The PDK used here is IHP SG13G2 with a modified .lib file: the timing, capacitance and power values were changed, while the .lef, .gds and wire RC files are unchanged. All results below are for the modified .lib, and differ from what the original PDK gives.

===== config.mk =====
export PLATFORM = ihp-sg13g2
export DESIGN_NAME = product_divider
export DESIGN_NICKNAME = d
export VERILOG_FILES = /design/src/rtl/divider_pkg.sv /design/src/rtl/div_step.sv /design/src/rtl/product_divider.sv
export SDC_FILE = /design/constraint.sdc
export NUM_CORES = 1
export LEC_CHECK = 0
export BUFFER_PORTS_ARGS = -buffer_cell sg13g2_buf_2
export CAP_MARGIN = 20
export CORE_MARGIN = 25
export CORE_UTILIZATION = 60
export CTS_BUF_LIST = sg13g2_buf_4
export CTS_CLUSTER_SIZE = 8
export DETAILED_ROUTE_END_ITERATION = 8
export LIB_FILES = /design/modified/sg13g2_stdcell_typ_1p20V_25C.lib
export PLACE_DENSITY = 0.85
export SYNTH_ARGS = -nofsm -noshare
export SYNTH_HDL_FRONTEND = slang
export SYNTH_SLANG_ARGS = --single-unit
export TNS_END_PERCENT = 50

===== constraint.sdc =====
create_clock -name clk -period 7.19 [get_ports clk]
set_input_delay 1.438 -clock clk [delete_from_list [all_inputs] [get_ports clk]]
set_output_delay 1.438 -clock clk [all_outputs]
set_load 0.05 [all_outputs]

===== src/rtl/divider_pkg.sv =====
// Shared types and defaults for the product divider: FSM states, widths and
// the quotient value reported on divide by zero.
package divider_pkg;

    localparam int unsigned DW_DEF = 16;
    localparam int unsigned SW_DEF = 8;

    localparam logic [DW_DEF-1:0] Q_SAT = '1;

    typedef enum logic [1:0] {
        IDLE = 2'd0,
        BUSY = 2'd1,
        DONE = 2'd2
    } state_t;

endpackage


===== src/rtl/div_step.sv =====
// One combinational restoring-division stage: shift in a dividend bit,
// conditionally subtract the divisor and emit the quotient bit.
module div_step
    import divider_pkg::*;
#(
    parameter int unsigned SW = SW_DEF
) (
    input  logic [SW:0]   r_in,
    input  logic          bit_in,
    input  logic [SW-1:0] divisor,
    output logic [SW:0]   r_out,
    output logic          q_bit
);

    logic [SW:0] r_shift;
    logic [SW:0] d_ext;

    always_comb begin
        r_shift = {r_in[SW-1:0], bit_in};
        d_ext   = {1'b0, divisor};
        q_bit   = 1'b0;
        r_out   = r_shift;
        if (r_shift >= d_ext) begin
            q_bit = 1'b1;
            r_out = r_shift - d_ext;
        end
    end

endmodule


===== src/rtl/product_divider.sv =====
// Iterative unsigned divider: recovers a multiplier factor from a 16-bit
// product and one of two selectable divisors, one quotient bit per cycle.
module product_divider
    import divider_pkg::*;
#(
    parameter int unsigned DW = DW_DEF,
    parameter int unsigned SW = SW_DEF
) (
    input  logic          clk,
    input  logic          rst,
    input  logic          in_valid,
    output logic          in_ready,
    input  logic [DW-1:0] dividend,
    input  logic [SW-1:0] divisorA,
    input  logic [SW-1:0] divisorC,
    input  logic          sel,
    output logic          out_valid,
    input  logic          out_ready,
    output logic [DW-1:0] quotient,
    output logic [SW-1:0] remainder,
    output logic          div_by_zero
);

    localparam int unsigned CW = $clog2(DW) + 1;

    state_t        state;
    state_t        state_next;
    logic          accept;
    logic          last_step;
    logic          zero_div;
    logic [SW-1:0] div_sel;

    // dvd doubles as the quotient shift register: dividend bits leave at
    // the top while quotient bits enter at the bottom.
    logic [DW-1:0] dvd;
    logic [SW-1:0] dvs;
    logic [SW:0]   rem_r;
    logic [CW-1:0] cnt;

    logic [SW:0]   r_out;
    logic          q_bit;

    div_step #(.SW(SW)) u_step (
        .r_in    (rem_r),
        .bit_in  (dvd[DW-1]),
        .divisor (dvs),
        .r_out   (r_out),
        .q_bit   (q_bit)
    );

    // Next-state and control strobes
    always_comb begin
        state_next = state;
        accept     = 1'b0;
        last_step  = 1'b0;
        div_sel    = sel ? divisorA : divisorC;
        zero_div   = (div_sel == '0);
        case (state)
            IDLE: begin
                if (in_valid) begin
                    accept     = 1'b1;
                    state_next = zero_div ? DONE : BUSY;
                end
            end
            BUSY: begin
                if (cnt == CW'(DW - 1)) begin
                    last_step  = 1'b1;
                    state_next = DONE;
                end
            end
            DONE: begin
                if (out_ready) begin
                    state_next = IDLE;
                end
            end
            default: state_next = IDLE;
        endcase
    end

    // State, datapath and registered outputs
    always_ff @(posedge clk) begin
        if (rst) begin
            state       <= IDLE;
            in_ready    <= 1'b1;
            out_valid   <= 1'b0;
            quotient    <= '0;
            remainder   <= '0;
            div_by_zero <= 1'b0;
            dvd         <= '0;
            dvs         <= '0;
            rem_r       <= '0;
            cnt         <= '0;
        end else begin
            state     <= state_next;
            in_ready  <= (state_next == IDLE);
            out_valid <= (state_next == DONE);

            if (accept) begin
                dvd         <= dividend;
                dvs         <= div_sel;
                rem_r       <= '0;
                cnt         <= '0;
                div_by_zero <= zero_div;
                if (zero_div) begin
                    quotient  <= DW'(Q_SAT);
                    remainder <= dividend[SW-1:0];
                end
            end

            if (state == BUSY) begin
                rem_r <= r_out;
                dvd   <= {dvd[DW-2:0], q_bit};
                cnt   <= cnt + CW'(1);
                if (last_step) begin
                    quotient  <= {dvd[DW-2:0], q_bit};
                    remainder <= r_out[SW-1:0];
                end
            end
        end
    end

endmodule

===== ihp-sg13g2_excerpts/config.mk =====
# Excerpt of ihp-sg13g2/config.mk
# A value set with ?= is a default, which the design's own settings replace.
export DONT_USE_CELLS += \
sg13g2_lgcp_1 \
sg13g2_sighold \
sg13g2_slgcp_1 \
sg13g2_dfrbp_2
export MIN_ROUTING_LAYER    ?= Metal2
export MAX_ROUTING_LAYER    ?= Metal5

===== ihp-sg13g2_excerpts/tech.lef =====
# Excerpt of ihp-sg13g2/lef/sg13g2_tech.lef
LAYER Metal2
  TYPE ROUTING ;
  DIRECTION VERTICAL ;
  PITCH 0.48 ;
  WIDTH 0.20 ;
END Metal2
LAYER Metal3
  TYPE ROUTING ;
  DIRECTION HORIZONTAL ;
  PITCH 0.42 ;
  WIDTH 0.20 ;
END Metal3
LAYER Metal4
  TYPE ROUTING ;
  DIRECTION VERTICAL ;
  PITCH 0.48 ;
  WIDTH 0.20 ;
END Metal4
LAYER Metal5
  TYPE ROUTING ;
  DIRECTION HORIZONTAL ;
  PITCH 0.42 ;
  WIDTH 0.20 ;
END Metal5
# Excerpt of ihp-sg13g2/lef/sg13g2_stdcell.lef
SITE CoreSite
  CLASS CORE ;
  SIZE 0.48 BY 3.78 ;
END CoreSite

===== ihp-sg13g2_excerpts/setRC.tcl =====
# Excerpt of ihp-sg13g2/setRC.tcl
# Resistance in kohm and capacitance in pF, per um of wire. Final timing uses extracted values instead.
set_layer_rc -layer Metal2 -resistance 2.53519E-03 -capacitance 1.69121E-04
set_layer_rc -layer Metal3 -resistance 1.54329E-03 -capacitance 1.82832E-04
set_layer_rc -layer Metal4 -resistance 6.31424E-04 -capacitance 1.66454E-04
set_layer_rc -layer Metal5 -resistance 6.84051E-04 -capacitance 8.57431E-05
set_wire_rc -signal -resistance 2.07259E-03 -capacitance 1.73072E-04
set_wire_rc -clock -resistance 2.48603E-03 -capacitance 1.44812E-04

===== ihp-sg13g2_excerpts/modified/cells.lib =====
/* modified .lib (not the original values) */
/* An excerpt, not the whole library; the values are the modified ones that the flow read. It holds,
   for a selection of cell families, the type with the most instances after synthesis of the first
   run. Some cells of the worst setup path after layout of the first run are included. Some of that
   path's arcs have their delay table, with only the index points near the path's slews and loads.
   Of an arc's conditions, only those that set its delay on the path are kept. The other tables are
   samples, cut to their first index points. Other cells, attributes and tables are omitted. */
/* /design/modified/sg13g2_stdcell_typ_1p20V_25C.lib (modified) */
library (sg13g2_stdcell_typ_1p20V_25C) {
  delay_model : table_lookup;
  capacitive_load_unit (1,pf);
  leakage_power_unit : "1pW";
  time_unit : "1ns";
  voltage_unit : "1V";
  nom_voltage : 1.2;
  power_lut_template (POWER_7x7ds1) {
    variable_1 : input_transition_time;
    variable_2 : total_output_net_capacitance;
  }
  lu_table_template (TIMING_DELAY_7x7ds1) {
    variable_1 : input_net_transition;
    variable_2 : total_output_net_capacitance;
  }
  power_lut_template (passive_POWER_7x1ds1) {
    variable_1 : input_transition_time;
  }
  cell (sg13g2_a21oi_1) {
    area : 9.072;
    cell_leakage_power : 90.4368;
    pin (Y) {
      direction : "output";
      function : "!((A1*A2)+B1)";
      max_capacitance : 0.3;
    }
    pin (A1) {
      direction : "input";
      capacitance : 0.00334545;
      rise_capacitance : 0.00331437;
      fall_capacitance : 0.00337653;
    }
    pin (A2) {
      direction : "input";
      capacitance : 0.00338493;
      rise_capacitance : 0.00343636;
      fall_capacitance : 0.00333351;
    }
    pin (B1) {
      direction : "input";
      capacitance : 0.0031949;
      rise_capacitance : 0.00327317;
      fall_capacitance : 0.00311665;
    }
  }
  cell (sg13g2_a22oi_1) {
    area : 10.8486;
    pin (Y) {
      direction : "output";
      function : "!((A1*A2)+(B1*B2))";
      max_capacitance : 0.3;
      timing () {
        related_pin : "A2";
        timing_sense : negative_unate;
        timing_type : combinational;
        when : "(A1 * B1)";
        cell_rise (TIMING_DELAY_7x7ds1) {
          index_1 ("0.0186, 0.0966");
          index_2 ("0.001, 0.0234, 0.039");
          values ( \
            "0.107435, 0.336298, 0.492874", \
            "0.160015, 0.395414, 0.552958" \
          );
        }
      }
    }
    pin (A1) {
      direction : "input";
      capacitance : 0.00344501;
      rise_capacitance : 0.00341943;
      fall_capacitance : 0.00347058;
    }
    pin (A2) {
      direction : "input";
      capacitance : 0.00343622;
      rise_capacitance : 0.00349324;
      fall_capacitance : 0.00337921;
    }
    pin (B1) {
      direction : "input";
      capacitance : 0.00337204;
      rise_capacitance : 0.00352431;
      fall_capacitance : 0.00321978;
    }
    pin (B2) {
      direction : "input";
      capacitance : 0.00334708;
      rise_capacitance : 0.00341746;
      fall_capacitance : 0.00327672;
    }
  }
  cell (sg13g2_and2_1) {
    area : 9.072;
    cell_leakage_power : 78.4377;
    pin (X) {
      direction : "output";
      function : "(A*B)";
      max_capacitance : 0.3;
      timing () {
        related_pin : "B";
        timing_sense : positive_unate;
        timing_type : combinational;
        cell_rise (TIMING_DELAY_7x7ds1) {
          index_1 ("0.0966, 0.174, 0.3294");
          index_2 ("0.0234, 0.039, 0.0648");
          values ( \
            "0.313688, 0.39356, 0.52467", \
            "0.354453, 0.434429, 0.565779", \
            "0.414711, 0.494545, 0.625818" \
          );
        }
      }
    }
    pin (A) {
      direction : "input";
      capacitance : 0.00261884;
      rise_capacitance : 0.0026207;
      fall_capacitance : 0.00261696;
    }
    pin (B) {
      direction : "input";
      capacitance : 0.0026122;
      rise_capacitance : 0.00266718;
      fall_capacitance : 0.00255722;
    }
  }
  cell (sg13g2_buf_1) {
    area : 7.2576;
    cell_leakage_power : 65.087;
    pin (X) {
      direction : "output";
      function : "A";
      max_capacitance : 0.3;
      timing () {
        related_pin : "A";
        timing_sense : positive_unate;
        timing_type : combinational;
        cell_rise (TIMING_DELAY_7x7ds1) {
          index_1 ("0.174, 0.3294");
          index_2 ("0.039, 0.0648, 0.108");
          values ( \
            "0.227204, 0.303456, 0.430839", \
            "0.260957, 0.336865, 0.464099" \
          );
        }
      }
    }
    pin (A) {
      direction : "input";
      capacitance : 0.00285187;
      rise_capacitance : 0.00288884;
      fall_capacitance : 0.0028149;
    }
  }
  cell (sg13g2_dfrbpq_1) {
    area : 48.9888;
    cell_leakage_power : 520.726;
    pin (Q) {
      direction : "output";
      function : "IQ";
      max_capacitance : 0.3;
      timing () {
        related_pin : "CLK";
        timing_sense : non_unate;
        timing_type : rising_edge;
        cell_rise (TIMING_DELAY_7x7ds1) {
          index_1 ("0.0186, 0.0966");
          index_2 ("0.001, 0.0234, 0.039");
          values ( \
            "0.239157, 0.338981, 0.405254", \
            "0.296641, 0.397344, 0.463795" \
          );
        }
      }
    }
    pin (CLK) {
      direction : "input";
      capacitance : 0.00326822;
      rise_capacitance : 0.00350383;
      fall_capacitance : 0.00299334;
      internal_power () {
        rise_power (passive_POWER_7x1ds1) {
          index_1 ("0.0186, 0.0966, 0.174");
          values ( \
            "0.0118201, 0.0114067, 0.011435" \
          );
        }
      }
    }
    pin (D) {
      direction : "input";
      capacitance : 0.00167515;
      rise_capacitance : 0.00166325;
      fall_capacitance : 0.00168707;
    }
    pin (RESET_B) {
      direction : "input";
      capacitance : 0.00600226;
      rise_capacitance : 0.00601398;
      fall_capacitance : 0.00599249;
    }
    ff (IQ,IQN) {
      clear : "RESET_B'";
      clocked_on : "CLK";
      next_state : "D";
    }
  }
  cell (sg13g2_inv_1) {
    area : 5.4432;
    cell_leakage_power : 56.7029;
    pin (Y) {
      direction : "output";
      function : "!(A)";
      max_capacitance : 0.3;
      timing () {
        related_pin : "A";
        timing_sense : negative_unate;
        timing_type : combinational;
        cell_rise (TIMING_DELAY_7x7ds1) {
          index_1 ("0.0186, 0.0966");
          index_2 ("0.001, 0.0234, 0.039");
          values ( \
            "0.0386616, 0.159606, 0.240898", \
            "0.0748868, 0.239473, 0.324003" \
          );
        }
      }
    }
    pin (A) {
      direction : "input";
      capacitance : 0.00349829;
      rise_capacitance : 0.00356142;
      fall_capacitance : 0.00343517;
    }
  }
  cell (sg13g2_mux2_1) {
    area : 18.144;
    cell_leakage_power : 229.095;
    pin (X) {
      direction : "output";
      function : "(!S*A0)+(S*A1)";
      max_capacitance : 0.3;
      timing () {
        related_pin : "S";
        timing_sense : negative_unate;
        timing_type : combinational;
        when : "(A0 * !A1)";
        cell_fall (TIMING_DELAY_7x7ds1) {
          index_1 ("0.174, 0.3294");
          index_2 ("0.001, 0.0234");
          values ( \
            "0.303428, 0.40687", \
            "0.351338, 0.454928" \
          );
        }
      }
    }
    pin (A0) {
      direction : "input";
      capacitance : 0.00291958;
      rise_capacitance : 0.00296416;
      fall_capacitance : 0.00287498;
    }
    pin (A1) {
      direction : "input";
      capacitance : 0.00302884;
      rise_capacitance : 0.00307325;
      fall_capacitance : 0.00298444;
    }
    pin (S) {
      direction : "input";
      capacitance : 0.00530283;
      rise_capacitance : 0.00535142;
      fall_capacitance : 0.00525423;
    }
  }
  cell (sg13g2_nand3_1) {
    area : 9.072;
    cell_leakage_power : 88.9285;
    pin (Y) {
      direction : "output";
      function : "!(A*B*C)";
      max_capacitance : 0.3;
      timing () {
        related_pin : "C";
        timing_sense : negative_unate;
        timing_type : combinational;
        cell_fall (TIMING_DELAY_7x7ds1) {
          index_1 ("0.0966, 0.174, 0.3294, 0.6408");
          index_2 ("0.001, 0.0234, 0.039");
          values ( \
            "0.127655, 0.344595, 0.488474", \
            "0.153829, 0.385282, 0.531057", \
            "0.189803, 0.454961, 0.609133", \
            "0.236743, 0.57037, 0.742941" \
          );
        }
      }
    }
    pin (A) {
      direction : "input";
      capacitance : 0.00279338;
      rise_capacitance : 0.00282827;
      fall_capacitance : 0.00275849;
    }
    pin (B) {
      direction : "input";
      capacitance : 0.00291921;
      rise_capacitance : 0.00302146;
      fall_capacitance : 0.00281695;
    }
    pin (C) {
      direction : "input";
      capacitance : 0.00288979;
      rise_capacitance : 0.00300724;
      fall_capacitance : 0.00277235;
    }
  }
  cell (sg13g2_nor2_1) {
    area : 7.2576;
    cell_leakage_power : 94.5328;
    pin (Y) {
      direction : "output";
      function : "!(A+B)";
      max_capacitance : 0.3;
      internal_power () {
        related_pin : "B";
        rise_power (POWER_7x7ds1) {
          index_1 ("0.0186, 0.0966, 0.174");
          index_2 ("0.001, 0.0234");
          values ( \
            "0.00193233, 0.00229375", \
            "0.00186016, 0.00207464", \
            "0.00199346, 0.0020555" \
          );
        }
      }
    }
    pin (A) {
      direction : "input";
      capacitance : 0.00334475;
      rise_capacitance : 0.0033134;
      fall_capacitance : 0.0033761;
    }
    pin (B) {
      direction : "input";
      capacitance : 0.00321097;
      rise_capacitance : 0.00329205;
      fall_capacitance : 0.00312987;
    }
  }
  cell (sg13g2_nor4_1) {
    area : 10.8864;
    pin (Y) {
      direction : "output";
      function : "!(A+B+C+D)";
      max_capacitance : 0.3;
      timing () {
        related_pin : "A";
        timing_sense : negative_unate;
        timing_type : combinational;
        cell_rise (TIMING_DELAY_7x7ds1) {
          index_1 ("0.0186, 0.0966");
          index_2 ("0.001, 0.0234");
          values ( \
            "0.136727, 0.45147", \
            "0.16657, 0.482234" \
          );
        }
      }
    }
    pin (A) {
      direction : "input";
      capacitance : 0.00328543;
      rise_capacitance : 0.00324764;
      fall_capacitance : 0.0033232;
    }
    pin (B) {
      direction : "input";
      capacitance : 0.0033033;
      rise_capacitance : 0.00329326;
      fall_capacitance : 0.00331333;
    }
    pin (C) {
      direction : "input";
      capacitance : 0.00326956;
      rise_capacitance : 0.00328479;
      fall_capacitance : 0.00325433;
    }
    pin (D) {
      direction : "input";
      capacitance : 0.00311585;
      rise_capacitance : 0.00321691;
      fall_capacitance : 0.0030148;
    }
  }
  cell (sg13g2_o21ai_1) {
    area : 9.072;
    cell_leakage_power : 105.111;
    pin (Y) {
      direction : "output";
      function : "!((A1+A2)*B1)";
      max_capacitance : 0.3;
      timing () {
        related_pin : "B1";
        timing_sense : negative_unate;
        timing_type : combinational;
        when : "(!A1 * A2)";
        cell_rise (TIMING_DELAY_7x7ds1) {
          index_1 ("0.0966, 0.174, 0.3294");
          index_2 ("0.001, 0.0234");
          values ( \
            "0.0599904, 0.176707", \
            "0.0750148, 0.22014", \
            "0.0963085, 0.289891" \
          );
        }
      }
      internal_power () {
        related_pin : "B1";
        rise_power (POWER_7x7ds1) {
          index_1 ("0.0186, 0.0966");
          index_2 ("0.001, 0.0234, 0.039");
          values ( \
            "0.00172614, 0.00224959, 0.00224182", \
            "0.00156982, 0.00200902, 0.00204874" \
          );
        }
      }
    }
    pin (A1) {
      direction : "input";
      capacitance : 0.00364127;
      rise_capacitance : 0.00374131;
      fall_capacitance : 0.00354123;
    }
    pin (A2) {
      direction : "input";
      capacitance : 0.00360785;
      rise_capacitance : 0.00380974;
      fall_capacitance : 0.00340595;
    }
    pin (B1) {
      direction : "input";
      capacitance : 0.0034664;
      rise_capacitance : 0.00356359;
      fall_capacitance : 0.00336921;
    }
  }
  cell (sg13g2_or2_1) {
    area : 9.072;
    cell_leakage_power : 98.8097;
    pin (X) {
      direction : "output";
      function : "(A+B)";
      max_capacitance : 0.3;
      timing () {
        related_pin : "A";
        timing_sense : positive_unate;
        timing_type : combinational;
        cell_rise (TIMING_DELAY_7x7ds1) {
          index_1 ("0.0186, 0.0966");
          index_2 ("0.001, 0.0234");
          values ( \
            "0.0603124, 0.130905", \
            "0.100078, 0.17123" \
          );
        }
      }
    }
    pin (A) {
      direction : "input";
      capacitance : 0.00288844;
      rise_capacitance : 0.00287738;
      fall_capacitance : 0.00289948;
    }
    pin (B) {
      direction : "input";
      capacitance : 0.00268763;
      rise_capacitance : 0.00274828;
      fall_capacitance : 0.00262697;
    }
  }
  cell (sg13g2_tiehi) {
    area : 7.2576;
    cell_leakage_power : 57.4854;
    pin (L_HI) {
      direction : "output";
      function : "1";
    }
  }
  cell (sg13g2_xnor2_1) {
    area : 14.5152;
    cell_leakage_power : 138.285;
    pin (Y) {
      direction : "output";
      function : "!(A^B)";
      max_capacitance : 0.3;
      timing () {
        related_pin : "A";
        timing_sense : non_unate;
        timing_type : combinational;
        cell_rise (TIMING_DELAY_7x7ds1) {
          index_1 ("0.0186, 0.0966");
          index_2 ("0.001, 0.0234");
          values ( \
            "0.0674512, 0.231155", \
            "0.101603, 0.271043" \
          );
        }
      }
    }
    pin (A) {
      direction : "input";
      capacitance : 0.00708346;
      rise_capacitance : 0.00712527;
      fall_capacitance : 0.00704164;
    }
    pin (B) {
      direction : "input";
      capacitance : 0.00641127;
      rise_capacitance : 0.00643811;
      fall_capacitance : 0.00638443;
    }
  }
}

The following results are with the modified .lib, not the original.
== Word-level counts from Yosys, hierarchy flattened ==
Index checks and enable logic that the tools add are counted.
Storage, ports and cells
  register bits after elaboration: 66
  input port bits: 37
  output and inout port bits: 27
  logic and storage cells: 47
Operators by class
  add/subtract/negate cells: 2
  $lt $le $gt $ge: 1
  equal/unequal tests: 4
  mux-type cells: 26
  reductions and logical operators: 4
Operators with widths (number)
  2-to-1 mux 16 bit: 6
  2-to-1 mux 8 bit: 8
  2-to-1 mux 5 bit: 2
  >= comparator 9 x 8 -> 1 bit: 1
  zero test 8 bit: 1
  2-to-1 mux 2 bit: 4
  subtractor 8 bit: 1
  case mux 2 bit (3 select lines): 1
  adder 5 x 1 -> 5 bit (second input constant): 1
  == test 5 x 4 -> 1 bit (second input constant): 1
  2-to-1 mux 1 bit: 5
  == test 2 bit (second input constant): 2
  zero test 2 bit: 2
  == test 2 x 1 -> 1 bit (second input constant): 1
  nonzero test 2 bit: 1

== Depth between registers and ports, before layout ==
Gate-level depths: netlist of the first run.
  depth in word-level cells: 6
  depth in mapped cells: 11
  gate-level depth less buffers: 8

== Modules after synthesis ==
A second synthesis of the first run with hierarchy kept.
Unflattened totals
  cell total of the unflattened synthesis: 448
  area, all modules: 6852.4 µm²
By module, submodules not included
  product_divider: instances 1, cells each 360, area each 5976.1 µm², seq. area each 3233.3 µm²
  div_step: instances 1, cells each 88, area each 876.3 µm², seq. area each 0.0 µm²

== Worst setup path after synthesis of the first run ==
Ideal clock, no wire load.
  kind: input to register
  start point: input divisorC[4]
  end point: register remainder[5]
  setup time: 0.212 ns
  arrival time: 2.900 ns
  data required time: 6.978 ns
  slack: 4.078 ns
  stages on the path: 9
  path buffers: 2
  cell sequence: nor4_1 nand2_1 o21ai_1 and2_1 buf_1 buf_1 o21ai_1 a22oi_1 nand3_1
Between the ends
  word-level cells in the longest chain between the ends: 6
Ends and longest elaborated chain
  start: declaration: RTL line product_divider.sv:15  | input logic [SW-1:0] divisorC,
  2-to-1 mux 8 bit *: RTL line product_divider.sv:56  | div_sel = sel ? divisorA : divisorC;
  zero test 8 bit *: RTL line product_divider.sv:57  | zero_div = (div_sel == '0);
  2-to-1 mux 8 bit *: RTL line product_divider.sv:104  | if (zero_div) begin
  2-to-1 mux 8 bit *: RTL line product_divider.sv:98  | if (accept) begin
  2-to-1 mux 8 bit: RTL line product_divider.sv:114  | if (last_step) begin
  2-to-1 mux 8 bit *: RTL line product_divider.sv:110  | if (state == BUSY) begin
  end signal: assignment: RTL line product_divider.sv:106  | remainder <= dividend[SW-1:0];
  end signal: assignment: RTL line product_divider.sv:116  | remainder <= r_out[SW-1:0];
  end: declaration: RTL line product_divider.sv:20  | output logic [SW-1:0] remainder,
Mark *: on every way between the ends. The rest lies on a longest branch, timed or not.
A chain may end at the register's enable or synchronous reset.

== Worst setup path after layout of the first run ==
  start point: input divisorA[4]
  end point: register remainder[3]
Between the ends
  word-level cells in the longest chain between the ends: 6
Ends and longest elaborated chain
  start: declaration: RTL line product_divider.sv:14  | input logic [SW-1:0] divisorA,
  2-to-1 mux 8 bit *: RTL line product_divider.sv:56
  zero test 8 bit *: RTL line product_divider.sv:57
  2-to-1 mux 8 bit *: RTL line product_divider.sv:104
  2-to-1 mux 8 bit *: RTL line product_divider.sv:98
  2-to-1 mux 8 bit: RTL line product_divider.sv:114
  2-to-1 mux 8 bit *: RTL line product_divider.sv:110
Marks and branches as above.

== The excerpt's cells in the synthesized netlist of the first run ==
Instances and area
  dfrbpq_1: number 65, total area 3184.3 µm²
  nor2_1: number 59, total area 428.2 µm²
  o21ai_1: number 51, total area 462.7 µm²
  buf_1: number 29, total area 210.5 µm²
  nand3_1: number 27, total area 244.9 µm²
  a21oi_1: number 20, total area 181.4 µm²
  inv_1: number 13, total area 70.8 µm²
  a22oi_1: number 12, total area 130.2 µm²
  mux2_1: number 9, total area 163.3 µm²
  nor4_1: number 9, total area 98.0 µm²
  xnor2_1: number 5, total area 72.6 µm²
  and2_1: number 5, total area 45.4 µm²
  or2_1: number 3, total area 27.2 µm²
  tiehi: number 1, total area 7.3 µm²
  other types (22): number 166, total area 1727.3 µm²
  total: number 474, total area 7053.9 µm²

== Slew, load and delay along the final worst setup path of the first run ==
With extracted wires. A load is pins plus wire; the timer also models wire resistance, so a delay can differ from the table's value at that load.
Start of the path
  kind: input to register
  input arrival: 1.4380 ns
Arc by arc
  buf_2: pins A -> X, edges fall -> fall, wire delay to the input 0.0000 ns, slew at the input 0.0001 ns, fanout 2, load capacitance 0.0110 pF, cell delay 0.0696 ns, output arrival 1.5077 ns
  nor4_1: pins A -> Y, edges fall -> rise, wire delay to the input 0.0001 ns, slew at the input 0.0303 ns, fanout 1, load capacitance 0.0072 pF, cell delay 0.2287 ns, output arrival 1.7365 ns
  nand3_1: pins C -> Y, edges rise -> fall, wire delay to the input 0.0001 ns, slew at the input 0.2074 ns, fanout 1, load capacitance 0.0040 pF, cell delay 0.1936 ns, output arrival 1.9302 ns
  o21ai_1: pins B1 -> Y, edges fall -> rise, wire delay to the input 0.0000 ns, slew at the input 0.1189 ns, fanout 2, load capacitance 0.0126 pF, cell delay 0.1288 ns, output arrival 2.0590 ns
  and2_1: pins B -> X, edges rise -> rise, wire delay to the input 0.0002 ns, slew at the input 0.1908 ns, fanout 7, load capacitance 0.0373 pF, cell delay 0.4319 ns, output arrival 2.4911 ns
  buf_1: pins A -> X, edges rise -> rise, wire delay to the input 0.0008 ns, slew at the input 0.2927 ns, fanout 8, load capacitance 0.0397 pF, cell delay 0.2548 ns, output arrival 2.7466 ns
  buf_1: pins A -> X, edges rise -> rise, wire delay to the input 0.0003 ns, slew at the input 0.1779 ns, fanout 7, load capacitance 0.0465 pF, cell delay 0.2496 ns, output arrival 2.9965 ns
  mux2_1: pins S -> X, edges rise -> fall, wire delay to the input 0.0012 ns, slew at the input 0.2064 ns, fanout 1, load capacitance 0.0079 pF, cell delay 0.3452 ns, output arrival 3.3429 ns
  a22oi_1: pins A2 -> Y, edges fall -> rise, wire delay to the input 0.0001 ns, slew at the input 0.0752 ns, fanout 1, load capacitance 0.0040 pF, cell delay 0.1774 ns, output arrival 3.5204 ns
  nand3_1: pins C -> Y, edges rise -> fall, wire delay to the input 0.0000 ns, slew at the input 0.1576 ns, fanout 1, load capacitance 0.0025 pF, cell delay 0.1638 ns, output arrival 3.6842 ns
End of the path
  arrival time: 3.6843 ns
  data required time: 7.3179 ns
  slack: 3.6337 ns

The following results are with the modified .lib, not the original.
==> results of run 1 <==
cell families after synthesis:
family	Yosys count	share of synthesized area
buffers and inverters	54	0.0628
other	1	0.00103
flip-flops	65	0.451
XOR/XNOR	7	0.0144
AO/OA/AOI/OAI	109	0.162
multiplexers	9	0.0231
AND/OR/NAND/NOR	229	0.285
state kept, by name, summed over array words and instances (netlist names):
| name | cells |
|---|---|
| state | 1 |
| rem_r | 8 |
| remainder | 8 |
| dvd | 16 |
| in_ready | 1 |
| dvs | 8 |
| quotient | 16 |
| div_by_zero | 1 |
| out_valid | 1 |
| cnt | 5 |
worst min-delay path: cells and delay by family (launching register included):
| kind | cells | cell delay [ns] |
|---|---|---|
| simple gates | 2 | 0.15 |
| flops | 1 | 0.30 |
power by group:
| group | switching [W] | total, W | internal (W) |
|---|---|---|---|
| sequential | 0.0000107 | 0.000551 | 0.000541 |
| clock | 0.000107 | 0.000230 | 0.000122 |
| combinational | 0.0000650 | 0.000108 | 0.0000434 |
cell usage in the layout (no fill, tap or decap), types with 9 or more instances in the layout:
cell type / synthesis / layout
sg13g2_tiehi: 1 / 65
sg13g2_o21ai_1: 51 / 51
sg13g2_nand2_1: 25 / 25
sg13g2_nor2_1: 59 / 59
sg13g2_nor3_1: 52 / 52
sg13g2_nor2b_1: 28 / 28
sg13g2_dfrbpq_1: 65 / 65
sg13g2_mux2_1: 9 / 9
sg13g2_buf_2: 6 / 63
sg13g2_nand3_1: 27 / 27
sg13g2_a21oi_1: 20 / 20
sg13g2_nor4_1: 9 / 9
sg13g2_a22oi_1: 12 / 12
sg13g2_buf_4: 2 / 17
sg13g2_buf_1: 29 / 42
sg13g2_inv_1: 13 / 28
sg13g2_a221oi_1: 19 / 19
worst min-delay path by stage:
stage	start	end	depth (start not counted)
floorplan	dvd[9]$_SDFFE_PP0P_	dvd[10]$_SDFFE_PP0P_	2
global placement	dvd[0]$_SDFFE_PP0P_	dvd[1]$_SDFFE_PP0P_	2
detailed placement	dvd[0]$_SDFFE_PP0P_	dvd[1]$_SDFFE_PP0P_	2
CTS	dvd[0]$_SDFFE_PP0P_	dvd[1]$_SDFFE_PP0P_	2
global route	dvd[12]$_SDFFE_PP0P_	dvd[13]$_SDFFE_PP0P_	2
finish	dvd[10]$_SDFFE_PP0P_	dvd[11]$_SDFFE_PP0P_	2
area by class of cell:
class                   instances  area share
inverters                      16      0.0123
multi-input cells             354       0.408
clock inverters                15     0.00974
repair buffers                105       0.105
tie cells                      65      0.0563
flip-flops and latches         65       0.380
clock buffers                  17      0.0294
metrics by stage:
step / power [W] / hold WS [ns]
3_5_place_dp: 0.000665 / 0.474
5_1_grt: 0.000923 / 0.534
4_1_cts: 0.000890 / 0.493
2_1_floorplan: 0.000643 / 0.450
6_report: 0.000890 / 0.499
3_3_place_gp: 0.000661 / 0.473
routing by layer:
layer   vias to the layer above  track usage  share of wire
Metal5                        -            0         0.0048
Metal3                      192        0.118           0.41
Metal1                     1982            -              -
Metal4                       14      0.00511          0.067
Metal2                     1746        0.213           0.51
==> flow_results.org, run 1 <==
** Critical path
- The worst setup path is captured at a flip-flop.
- Arrival time reported for the critical path endpoint :: 3.68 ns
- In this run the critical register-to-register path is captured at rem_r[5]$_SDFFE_PP0P_.
- Worst path slowest cell :: sg13g2_and2_1
- Critical-path cell list :: buf_2 -> nor4_1 -> nand3_1 -> o21ai_1 -> and2_1 -> buf_1 -> buf_1 -> mux2_1 -> a22oi_1 -> nand3_1
- In this run the worst path has a maximum fanout of 8.
- STA puts the critical path data required time at 7.32 ns.
- Delay of the slowest critical-path stage :: 0.43 ns
- The setup path with the least slack is of type in -> reg.
- Startpoint of the most critical setup path :: divisorA[4]
- The critical path runs through a total of 10 cells.
- The number of buffers and inverters on the critical path is 3.
- Sort of element at the start of the critical path :: primary input
- The most critical setup path has its endpoint at remainder[3]$_SDFF_PP0_.
- For flop-to-flop paths, the worst setup slack is 3.98 ns.
- Cell family contributing the most delay on the critical path :: simple AND/OR/NAND/NOR gates
- In this run the critical register-to-register path is launched from dvs[1]$_SDFFE_PP0P_.
- The number of cells on the worst reg-to-reg path is 9.

** Min path
- Hold Crit Class :: reg -> reg

** Yosys
- Flop and latch count out of synthesis :: 65
- Count leader, synth :: sg13g2_dfrbpq_1
- Cell types with the highest counts after synthesis :: 65 x sg13g2_dfrbpq_1, 59 x sg13g2_nor2_1, 52 x sg13g2_nor3_1
- For this run, the number of Yosys warnings is 1.
- Of the post-synthesis cell area, the dominant cell type holds 0.451.
- The mapped netlist covers 7050 um^2.
- Largest area contributor in the netlist :: sg13g2_dfrbpq_1
- For this run, the register share of the synthesized area comes to 0.451.
- Dividing the synthesized area by the synthesized cell count gives 14.9 um^2.
- Ranking of synthesized cells by area :: sg13g2_dfrbpq_1 45%, sg13g2_nor3_1 6.7%, sg13g2_o21ai_1 6.6%
- The most used flip-flop cell after synthesis is sg13g2_dfrbpq_1.
- Synthesis handed over a netlist of 474 instances.
- The synthesized netlist contains 36 unique library cells.

** Floorplanning
- Num rows :: 28
- Area inside the core boundary :: 11400 um^2
- During I/O placement, the number of pins put on the boundary was 64.
- For this configuration, the core starts out at a cell density of 0.620.
- During tapcell insertion the tool placed 0 well taps.
- Die Y-Extent :: 158 um
- Die area :: 25100 um^2
- From left edge to right edge, the die measures 158 um.

** STA
- The hold violation count in the final report was 0.
- Setup violations, final :: 0
- Max Transition Viols Final :: 0
- At the pin with the least slew margin, the transition time is 0.680 ns.
- Headroom to the max-slew limit came out at 0.729.
- Final Worst Setup Slack :: 3.63 ns
- Number of max-fanout violations in the final report :: 1
- Max Clk Rate :: 281 MHz
- Dividing the final minimum period by the clock period gives 0.495.
- Total negative setup slack :: 0 ns
- Setup repair after global routing left no endpoint under its margin.
- Final clock skew :: 0.00927 ns
- The worst path needs 3.56 ns of the cycle, external delays included.

** Placement
- Routability-driven placement finished with a final weighted congestion of 0.532.
- Detailed Place HPWL :: 11700 um
- Dpl cell area :: 8060 um^2
- Port Buffer Count :: 63
- Including well taps, the total number of placed cells is 605.
- Minimum setup slack after placement :: 3.31 ns

** Finish
- The finished layout holds 637 standard cells, fillers aside.
- Share of final-layout standard cells stronger than drive strength 1 :: 0.144
- Summed area of non-filler cells in the final layout :: 8380 um^2
- The repair_antennas step left the layout with diodes totalling 0.
- Total number of nets in the final design :: 661
- Post-Route Utilization :: 0.737
- Summing all flip-flop and latch instances after layout gives 3180 um^2.
- Layout-stage area growth over the synthesis result :: 18.9%
- In the final layout, the multi-input gates occupy 3420 um^2.
- Count of fill cells added during filler insertion :: 523

** Clocking
- The root buffer cell chosen for the clock tree is sg13g2_buf_4.
- Hold repair after CTS inserted 0 buffers.
- Once the clock tree was built, the resizer swapped 0 gates to a different size.
- TritonCTS built the clock tree.
- The H-tree generated during clock tree synthesis spans 4 levels.
- Buffers added to address setup during post-CTS repair amount to 0.
- Clock-pin slew was measured on the worst setup and hold paths at 0.05 ns.
- The clock net in this run drives a total of 65 sinks.
- In this run the deepest clock path goes through 2 buffers.
- Buffers inserted during clock tree synthesis total 17.
- The clock reaches the later pin of the worst-skew pair after 0.33 ns.

** Detailed routing
- Number of design rule violations left after detail routing :: 0
- For this block, the routed nets add up to 14900 um of wire.
- The routed design uses 6160 um of Metal3 wire.
- The detailed router put a total of 7630 um of wire on Metal2.
- Number of iterations in the first detailed-routing pass :: 7
- Ratio of routed vias to standard cells :: 6.18
- Post-DRT Antenna Nets :: 0
- Dividing the detail-routed wire length by the instance count gives 23.3 um.
- For this block, the via count after detailed routing is 3934.
- Summed over all nets, wire length on Metal4 after detailed routing comes to 997 um.
- Drt initial violations :: 427

** Run
- The tool flagged a number of max-cap violations equal to 0.

** Global route
- Global routing finished with a remaining overflow of 0.
- The initial antenna violation count is 0.
- Entering global routing, the biggest net connects 17 pins.
- In the global route stage, overall resource usage came out at 0.0812.
- The first global-routing pass estimated 24000 um of wire.
- The via count of the first global-routing pass was 3824.

** Power
- Dividing total power by cell area gives a power density of 106 nW/um^2.
- VDD sags by at most 0.00122 V.
- The analysis attributes to cell leakage a power of 220 nW.

** Outcome
- Outcome :: complete, but fails checks
- Violated checks :: max-fanout violations
Note: power is estimated with default switching activity, not from simulation.
==> run 2, diff against run 1 <==
--- a/config.mk
+++ b/config.mk
@@ -8,12 +8,12 @@
 export BUFFER_PORTS_ARGS = -buffer_cell sg13g2_buf_2
 export CAP_MARGIN = 20
 export CORE_MARGIN = 25
-export CORE_UTILIZATION = 60
+export CORE_UTILIZATION = 53
 export CTS_BUF_LIST = sg13g2_buf_4
 export CTS_CLUSTER_SIZE = 8
 export DETAILED_ROUTE_END_ITERATION = 8
 export LIB_FILES = /design/modified/sg13g2_stdcell_typ_1p20V_25C.lib
-export PLACE_DENSITY = 0.85
+export PLACE_DENSITY = 0.79
 export SYNTH_ARGS = -nofsm -noshare
 export SYNTH_HDL_FRONTEND = slang
 export SYNTH_SLANG_ARGS = --single-unit
==> constraint.sdc (replaced) <==
create_clock -name clk -period 3.1 [get_ports clk]
set_input_delay 0.62 -clock clk [delete_from_list [all_inputs] [get_ports clk]]
set_output_delay 0.62 -clock clk [all_outputs]
set_load 0.05 [all_outputs]
The following results are with the modified .lib, not the original.
==> flow_results.org, run 2 (synthesis results as in run 1) <==
** Outcome
- Outcome :: complete, but fails checks
- Violated checks :: max-fanout violations

** Floorplanning
- Area inside the core boundary :: 13000 um^2
- Initial cell density of the core :: 0.542
- Die boundary width :: 165 um
- The design received a total of 0 well taps at floorplan.
- Die area :: 27300 um^2
- Num rows :: 30
- From bottom edge to top edge, the die measures 165 um.
- 64 I/O pins were placed.

** Finish
- Total number of nets in the final design :: 673
- The largest registers in the layout are dvd: 16 flops, quotient: 16 flops.
- Layout-stage area growth over the synthesis result :: 20.2%
- The count of cells in the finished layout, fillers not included, comes to 649.
- At the end of the flow the core is filled with cells to 0.652.
- Share of final-layout standard cells stronger than drive strength 1 :: 0.146
- The repair_antennas step left the layout with diodes totalling 0.
- The library cells used most frequently in the layout, excluding fill and tap cells, are 65 x sg13g2_dfrbpq_1, 65 x sg13g2_tiehi, 65 x sg13g2_buf_2.

** Critical path
- Tracing the worst setup path back leads to its startpoint at dvs[1]$_SDFFE_PP0P_.
- Launch point of the worst reg-to-reg path :: dvs[1]$_SDFFE_PP0P_
- Type of the setup path with the least slack :: reg -> reg
- The endpoint identified for the worst register-to-register timing path is rem_r[2]$_SDFFE_PP0P_.
- Sort of element at the start of the critical path :: flip-flop
- In this run the worst setup path terminates at rem_r[2]$_SDFFE_PP0P_.
- Critical path endpoint category :: flip-flop
- In this run the worst path has a maximum fanout of 8.
- At the worst endpoint, the arrival time is 3.10 ns.
- Data on the critical path is required at its endpoint by 3.22 ns.
- Number of cells on the worst reg-to-reg path :: 9
- Reg-to-reg setup timing slack :: 0.13 ns

** Clocking
- After clock tree synthesis, the clock-pin slew on the worst setup and hold paths is 0.05 ns.
- Hold buffer count at CTS :: 0
- H-Tree Level Count :: 4
- Clock sink count :: 65
- TritonCTS built the clock tree.
- Clock Latency Late Sink :: 0.34 ns
- Clock buffer count from CTS :: 17
- CTS placed an instance of sg13g2_buf_4 at the clock tree root.
- In this run the deepest clock path goes through 2 buffers.

** STA
- Across all setup checks in the final design, the least slack found is 0.126 ns.
- Derived from the worst setup path, the maximum achievable clock frequency is 336 MHz.
- Number of max-fanout violations in the final report :: 1
- The smallest clock period supported by the final layout is computed as 2.97 ns.
- Total negative setup slack :: 0 ns
- Rel. slew slack :: 0.741
- At the pin with the least slew margin, the transition time is 0.649 ns.
- Setup violations, final :: 0
- Fraction of the cycle the final worst path needs :: 0.959
- The number of slew-limit violations in the final report was 0.
- Final clock skew :: 0.00926 ns
- Total count of hold-check failures in the final report :: 0

** Detailed routing
- Post-DRT Antenna Nets :: 0
- Number of design rule violations left after detail routing :: 0
- Ratio of routed vias to standard cells :: 6.03
- Total wire length :: 15500 um
- After detailed routing, the average wire length per cell comes to 23.8 um.
- Before antenna repair, the detailed router went through 4 iterations.
- The routed layout has 3914 vias.
- The first routing iteration left 243 violations.

** Global route
- After global routing the overflow that remains totals 0.
- Wire length of the first global-routing pass :: 24400 um
- Entering global routing, the biggest net connects 17 pins.
- Antenna violations before repair :: 0
- Overall track demand over capacity in global routing :: 0.0799
- Vias in the first global route :: 3814

** Power
- Power Density :: 245 nW/um^2
- Clock power share :: 0.256
- Portion of total power attributed to sequential cells :: 0.616
- Fraction of power spent switching nets :: 0.207
- The internal portion of the total power is 0.00165 W.
- For this design the total switching power over the nets is 0.000430 W.
- Across the VDD grid, the largest voltage drop is 0.00414 V.
- Proportion of power drawn by combinational gates :: 0.128
- In this run the static leakage power is 308 nW.

** Placement
- At the end of routability-driven placement, the weighted congestion stood at 0.545.
- Timing analysis after detailed placement gives a worst setup slack of 0.0590 ns.
- Detailed Place HPWL :: 12400 um
- The number of placed instances, taps included, is 610.
- Port buffering added 63 buffers.

** Run
- Max-cap violations in this run came to 0.

** Min path
- Hold Crit Class :: reg -> reg
- Worst hold start :: dvd[6]$_SDFFE_PP0P_
-- run 2: what timing repair did --
action	in CTS	in global routing
setup buffers	0	7
gates resized for setup	0	1
endpoints found under the setup margin	0	10
-- run 2: metal layers --
layer / vias to the layer above / wire length [um] / track usage
Metal5: - / 0 / 0
Metal4: 0 / 839 / 0.00135
Metal3: 170 / 6620 / 0.118
Metal2: 1734 / 8010 / 0.211
Metal1: 2010 / - / -
-- run 2: final cells by class --
cell class / count / area, um^2
clock buffers: 17 / 247
clock inverters: 15 / 81.6
fillers: 671 / 4530
inverters: 16 / 103
multi-input cells: 354 / 3420
flip-flops and latches: 65 / 3180
tie cells: 65 / 472
repair buffers: 117 / 967
-- run 2: worst min-delay path by stage --
stage / endpoint / slack, ns / cells after the start
after CTS: dvd[12]$_SDFFE_PP0P_ / 0.50 / 2
after global routing: dvs[0]$_SDFFE_PP0P_ / 0.49 / 2
final: dvd[7]$_SDFFE_PP0P_ / 0.50 / 2
after global placement: dvd[2]$_SDFFE_PP0P_ / 0.46 / 2
after detailed placement: dvd[7]$_SDFFE_PP0P_ / 0.48 / 2
after floorplan: dvd[10]$_SDFFE_PP0P_ / 0.45 / 2
-- run 2: power by group through the flow --
stage               Clock, W  Combinational (W)  Sequential [W]
finish              0.000531           0.000266         0.00128
global route        0.000579           0.000291         0.00128
CTS                 0.000539           0.000252         0.00128
detailed placement         0           0.000251         0.00129
global placement           0           0.000243         0.00129
floorplan                  0           0.000199         0.00129
-- run 2: through the flow --
stage	power, W	instance area (um^2)	hold WS (ns)
2_1_floorplan	0.00149	7520	0.450
3_3_place_gp	0.00154	8090	0.463
3_5_place_dp	0.00155	8090	0.480
4_1_cts	0.00207	8420	0.500
5_1_grt	0.00215	8480	0.495
6_report	0.00208	8480	0.502
-- run 2: worst max-delay path, stage by stage, from the launching register on --
cell and delay [ns]:
sg13g2_dfrbpq_1 0.47, sg13g2_nand3b_1 0.33, sg13g2_nand3_1 0.17, sg13g2_nand4_1 0.31, sg13g2_a221oi_1 0.47, sg13g2_nor4_2 0.19, sg13g2_a21oi_2 0.30, sg13g2_buf_1 0.27
sg13g2_o21ai_1 0.14, sg13g2_nand3_1 0.10
==> run 3, diff against run 2 <==
--- a/config.mk
+++ b/config.mk
@@ -8,12 +8,12 @@
 export BUFFER_PORTS_ARGS = -buffer_cell sg13g2_buf_2
 export CAP_MARGIN = 20
 export CORE_MARGIN = 25
-export CORE_UTILIZATION = 53
+export CORE_UTILIZATION = 59
 export CTS_BUF_LIST = sg13g2_buf_4
 export CTS_CLUSTER_SIZE = 8
 export DETAILED_ROUTE_END_ITERATION = 8
 export LIB_FILES = /design/modified/sg13g2_stdcell_typ_1p20V_25C.lib
-export PLACE_DENSITY = 0.79
+export PLACE_DENSITY = 0.84
 export SYNTH_ARGS = -nofsm -noshare
 export SYNTH_HDL_FRONTEND = slang
 export SYNTH_SLANG_ARGS = --single-unit
==> constraint.sdc (replaced) <==
create_clock -name clk -period 2.9 [get_ports clk]
set_input_delay 0.29 -clock clk [delete_from_list [all_inputs] [get_ports clk]]
set_output_delay 0.29 -clock clk [all_outputs]
set_load 0.05 [all_outputs]
The following results are with the modified .lib, not the original.
==> flow_results.org, run 3 (synthesis results as in run 1) <==
** STA
- Final Worst Setup Slack :: 0.207 ns
- Total negative setup slack :: 0 ns
- Setup repair after global routing could not meet its margin everywhere.
- The worst pin sits at a relative slew slack of 0.725.
- Max Clk Rate :: 371 MHz
- Transition time at the pin with the least slew margin :: 0.690 ns
- Min Hold Slack :: 0.227 ns
- Total count of hold-check failures in the final report :: 0
- For the finished layout, the period the worst path requires is 2.69 ns.
- The number of max-fanout violations in the final report was 1.
- Final clock skew :: 0.00615 ns
- Max Transition Viols Final :: 0
- In the finished design, the share of the clock period the worst path needs comes to 0.929.
- Setup violations, final :: 0

** Floorplanning
- The die covers 25400 um^2.
- The region available for standard cell placement spans 11500 um^2.
- Die Y-Extent :: 159 um
- Initial cell density of the core :: 0.614
- Number of tap cells inserted :: 0
- Die boundary width :: 159 um
- In this run the core area contains 28 standard-cell rows.
- 64 I/O pins were placed.

** Finish
- Count of fill cells added during filler insertion :: 545
- Total number of nets in the final design :: 673
- Largest registers :: dvd: 16 flops, quotient: 16 flops
- Share of final-layout standard cells stronger than drive strength 1 :: 0.149
- From synthesis to final layout, the design area changed by 20.3%.
- 0 antenna diodes ended up in the layout.
- Count of placed standard cells in the final layout, fillers left out :: 649
- Commonest cells after routing, fill and taps aside :: 65 x sg13g2_tiehi, 65 x sg13g2_buf_2, 64 x sg13g2_dfrbpq_1
- At the end of the flow the core is filled with cells to 0.739.

** Power
- The worst-case IR drop observed on VDD is 0.00304 V.
- Power Density :: 260 nW/um^2
- Summed over all cells, the static leakage comes to 215 nW.

** Detailed routing
- Before antenna repair, the detailed router went through 5 iterations.
- Drt initial violations :: 327
- Post-DRT Antenna Nets :: 0
- Dividing the detail-routed wire length by the instance count gives 23.1 um.
- Dividing the detail-routed via count by the number of cells gives 6.07.
- The detailed router placed 3937 vias in this run.
- For this run, design rule violations remaining after detail routing come to 0.
- Total wire length :: 15000 um

** Critical path
- Critical path endpoint category :: flip-flop
- Reg-to-reg setup timing slack :: 0.21 ns
- Launch point of the worst reg-to-reg path :: dvs[0]$_SDFFE_PP0P_
- Sort of element at the start of the critical path :: flip-flop
- Arrival time reported for the critical path endpoint :: 2.80 ns
- The most critical setup path has its endpoint at rem_r[1]$_SDFFE_PP0P_.
- Req. time, crit path :: 3.00 ns
- Number of cells on the worst reg-to-reg path :: 11
- The worst register-to-register path ends at rem_r[1]$_SDFFE_PP0P_.
- Startpoint of the most critical setup path :: dvs[0]$_SDFFE_PP0P_
- In this run the worst path has a maximum fanout of 6.
- Type of the setup path with the least slack :: reg -> reg

** Global route
- Maximum number of pins on one net before global-route repair :: 17
- Most used routing layer in global routing :: Metal2
- For this run, global-route usage on Metal2 was measured as 0.215.
- In the global route stage, overall resource usage came out at 0.0810.
- In the global route stage, Metal4 resource usage came out at 0.00245.
- In the global route stage, Metal3 resource usage came out at 0.118.
- Wire length of the first global-routing pass :: 24000 um
- Congestion Overflow GR :: 0
- Vias in the first global route :: 3703
- Antenna violations before repair :: 0

** Clocking
- Clock sink count :: 65
- The cell sitting at the root of the clock tree is a sg13g2_buf_4.
- Clock-pin transition on the worst setup and hold timing paths :: 0.05 ns
- Clock Latency Late Sink :: 0.33 ns
- The clock passes through at most 2 buffers.
- Hold buffer count at CTS :: 0
- TritonCTS built the clock tree.
- CTS built an H-tree with a depth of 4.
- The number of clock buffers added by TritonCTS is 17.

** Placement
- The number of placed instances, taps included, is 614.
- Routability-driven placement finished with a final weighted congestion of 0.525.
- Minimum setup slack after placement :: 0.00386 ns
- Port Buffer Count :: 63
- Detailed Place HPWL :: 12000 um

** Min path
- Depth of the worst hold-timing path :: 2
- Hold Crit Class :: in -> reg

** Run
- Max-cap violations :: 0

** Outcome
- The checks that failed: max-fanout violations.
- Outcome :: complete, but fails checks
run 3: cell types whose count changed in the layout (fill, tap and decap cells not counted):
cell	change
sg13g2_a21o_1	+1
sg13g2_buf_1	-1
sg13g2_buf_4	+1
sg13g2_inv_2	+1
sg13g2_dfrbpq_1	-1
sg13g2_a21o_2	-1
sg13g2_inv_1	-1
sg13g2_dfrbpq_2	+1
run 3: area by class of cell:
cell class,count,area [um^2],area share
Timing Repair Buffer,117,974,0.115
Clock buffer,17,247,0.0291
Sequential cell,65,3190,0.375
Tie cell,65,472,0.0556
Clock inverter,15,81.6,0.00962
Multi-Input combinational cell,354,3420,0.403
Inverter,16,105,0.0124
run 3: through the flow:
| stage | area (um^2) | power, W |
|---|---|---|
| 3_5_place_dp | 8130 | 0.00165 |
| 3_3_place_gp | 8130 | 0.00165 |
| 4_1_cts | 8470 | 0.00221 |
| 2_1_floorplan | 7520 | 0.00159 |
| 6_report | 8490 | 0.00221 |
| 5_1_grt | 8490 | 0.00229 |
run 3: worst max-delay path: stages, from the launching register on:
cell             delay [ns]
sg13g2_dfrbpq_1        0.39
sg13g2_nand2b_2        0.15
sg13g2_a221oi_1        0.33
sg13g2_buf_2           0.16
sg13g2_a21oi_2         0.15
sg13g2_a221oi_1        0.36
sg13g2_nor4_2          0.16
sg13g2_buf_1           0.12
sg13g2_or3_2           0.23
sg13g2_buf_1           0.16
sg13g2_nand3_1         0.10
sg13g2_nand3_1         0.15
run 3: worst min-delay path by stage:
stage,start,endpoint
detailed placement,dvd[6]$_SDFFE_PP0P_,dvd[7]$_SDFFE_PP0P_
global route,rst,cnt[4]$_SDFFE_PP0P_
floorplan,dvd[9]$_SDFFE_PP0P_,dvd[10]$_SDFFE_PP0P_
CTS,rst,cnt[4]$_SDFFE_PP0P_
global placement,dvd[2]$_SDFFE_PP0P_,dvd[3]$_SDFFE_PP0P_
finish,rst,cnt[4]$_SDFFE_PP0P_
run 3: per-layer routing:
| metal | routed length (um) | part of all wire |
|---|---|---|
| Metal5 | 15 | 0.0010 |
| Metal3 | 6210 | 0.41 |
| Metal2 | 7810 | 0.52 |
| Metal4 | 927 | 0.062 |
run 3: repair_timing:
item,CTS,global route
gates cloned,0,0
pin swaps,2,4
setup endpoints to repair,3,18
resized for setup,0,2
setup buffers,1,2
run 3: power by group:
| group | switching (W) | internal [W] | total [W] |
|---|---|---|---|
| Combinational | 0.000166 | 0.000115 | 0.000281 |
| Clock | 0.000256 | 0.000302 | 0.000558 |
| Sequential | 0.0000255 | 0.00134 | 0.00137 |
| Total | 0.000447 | 0.00176 | 0.00221 |
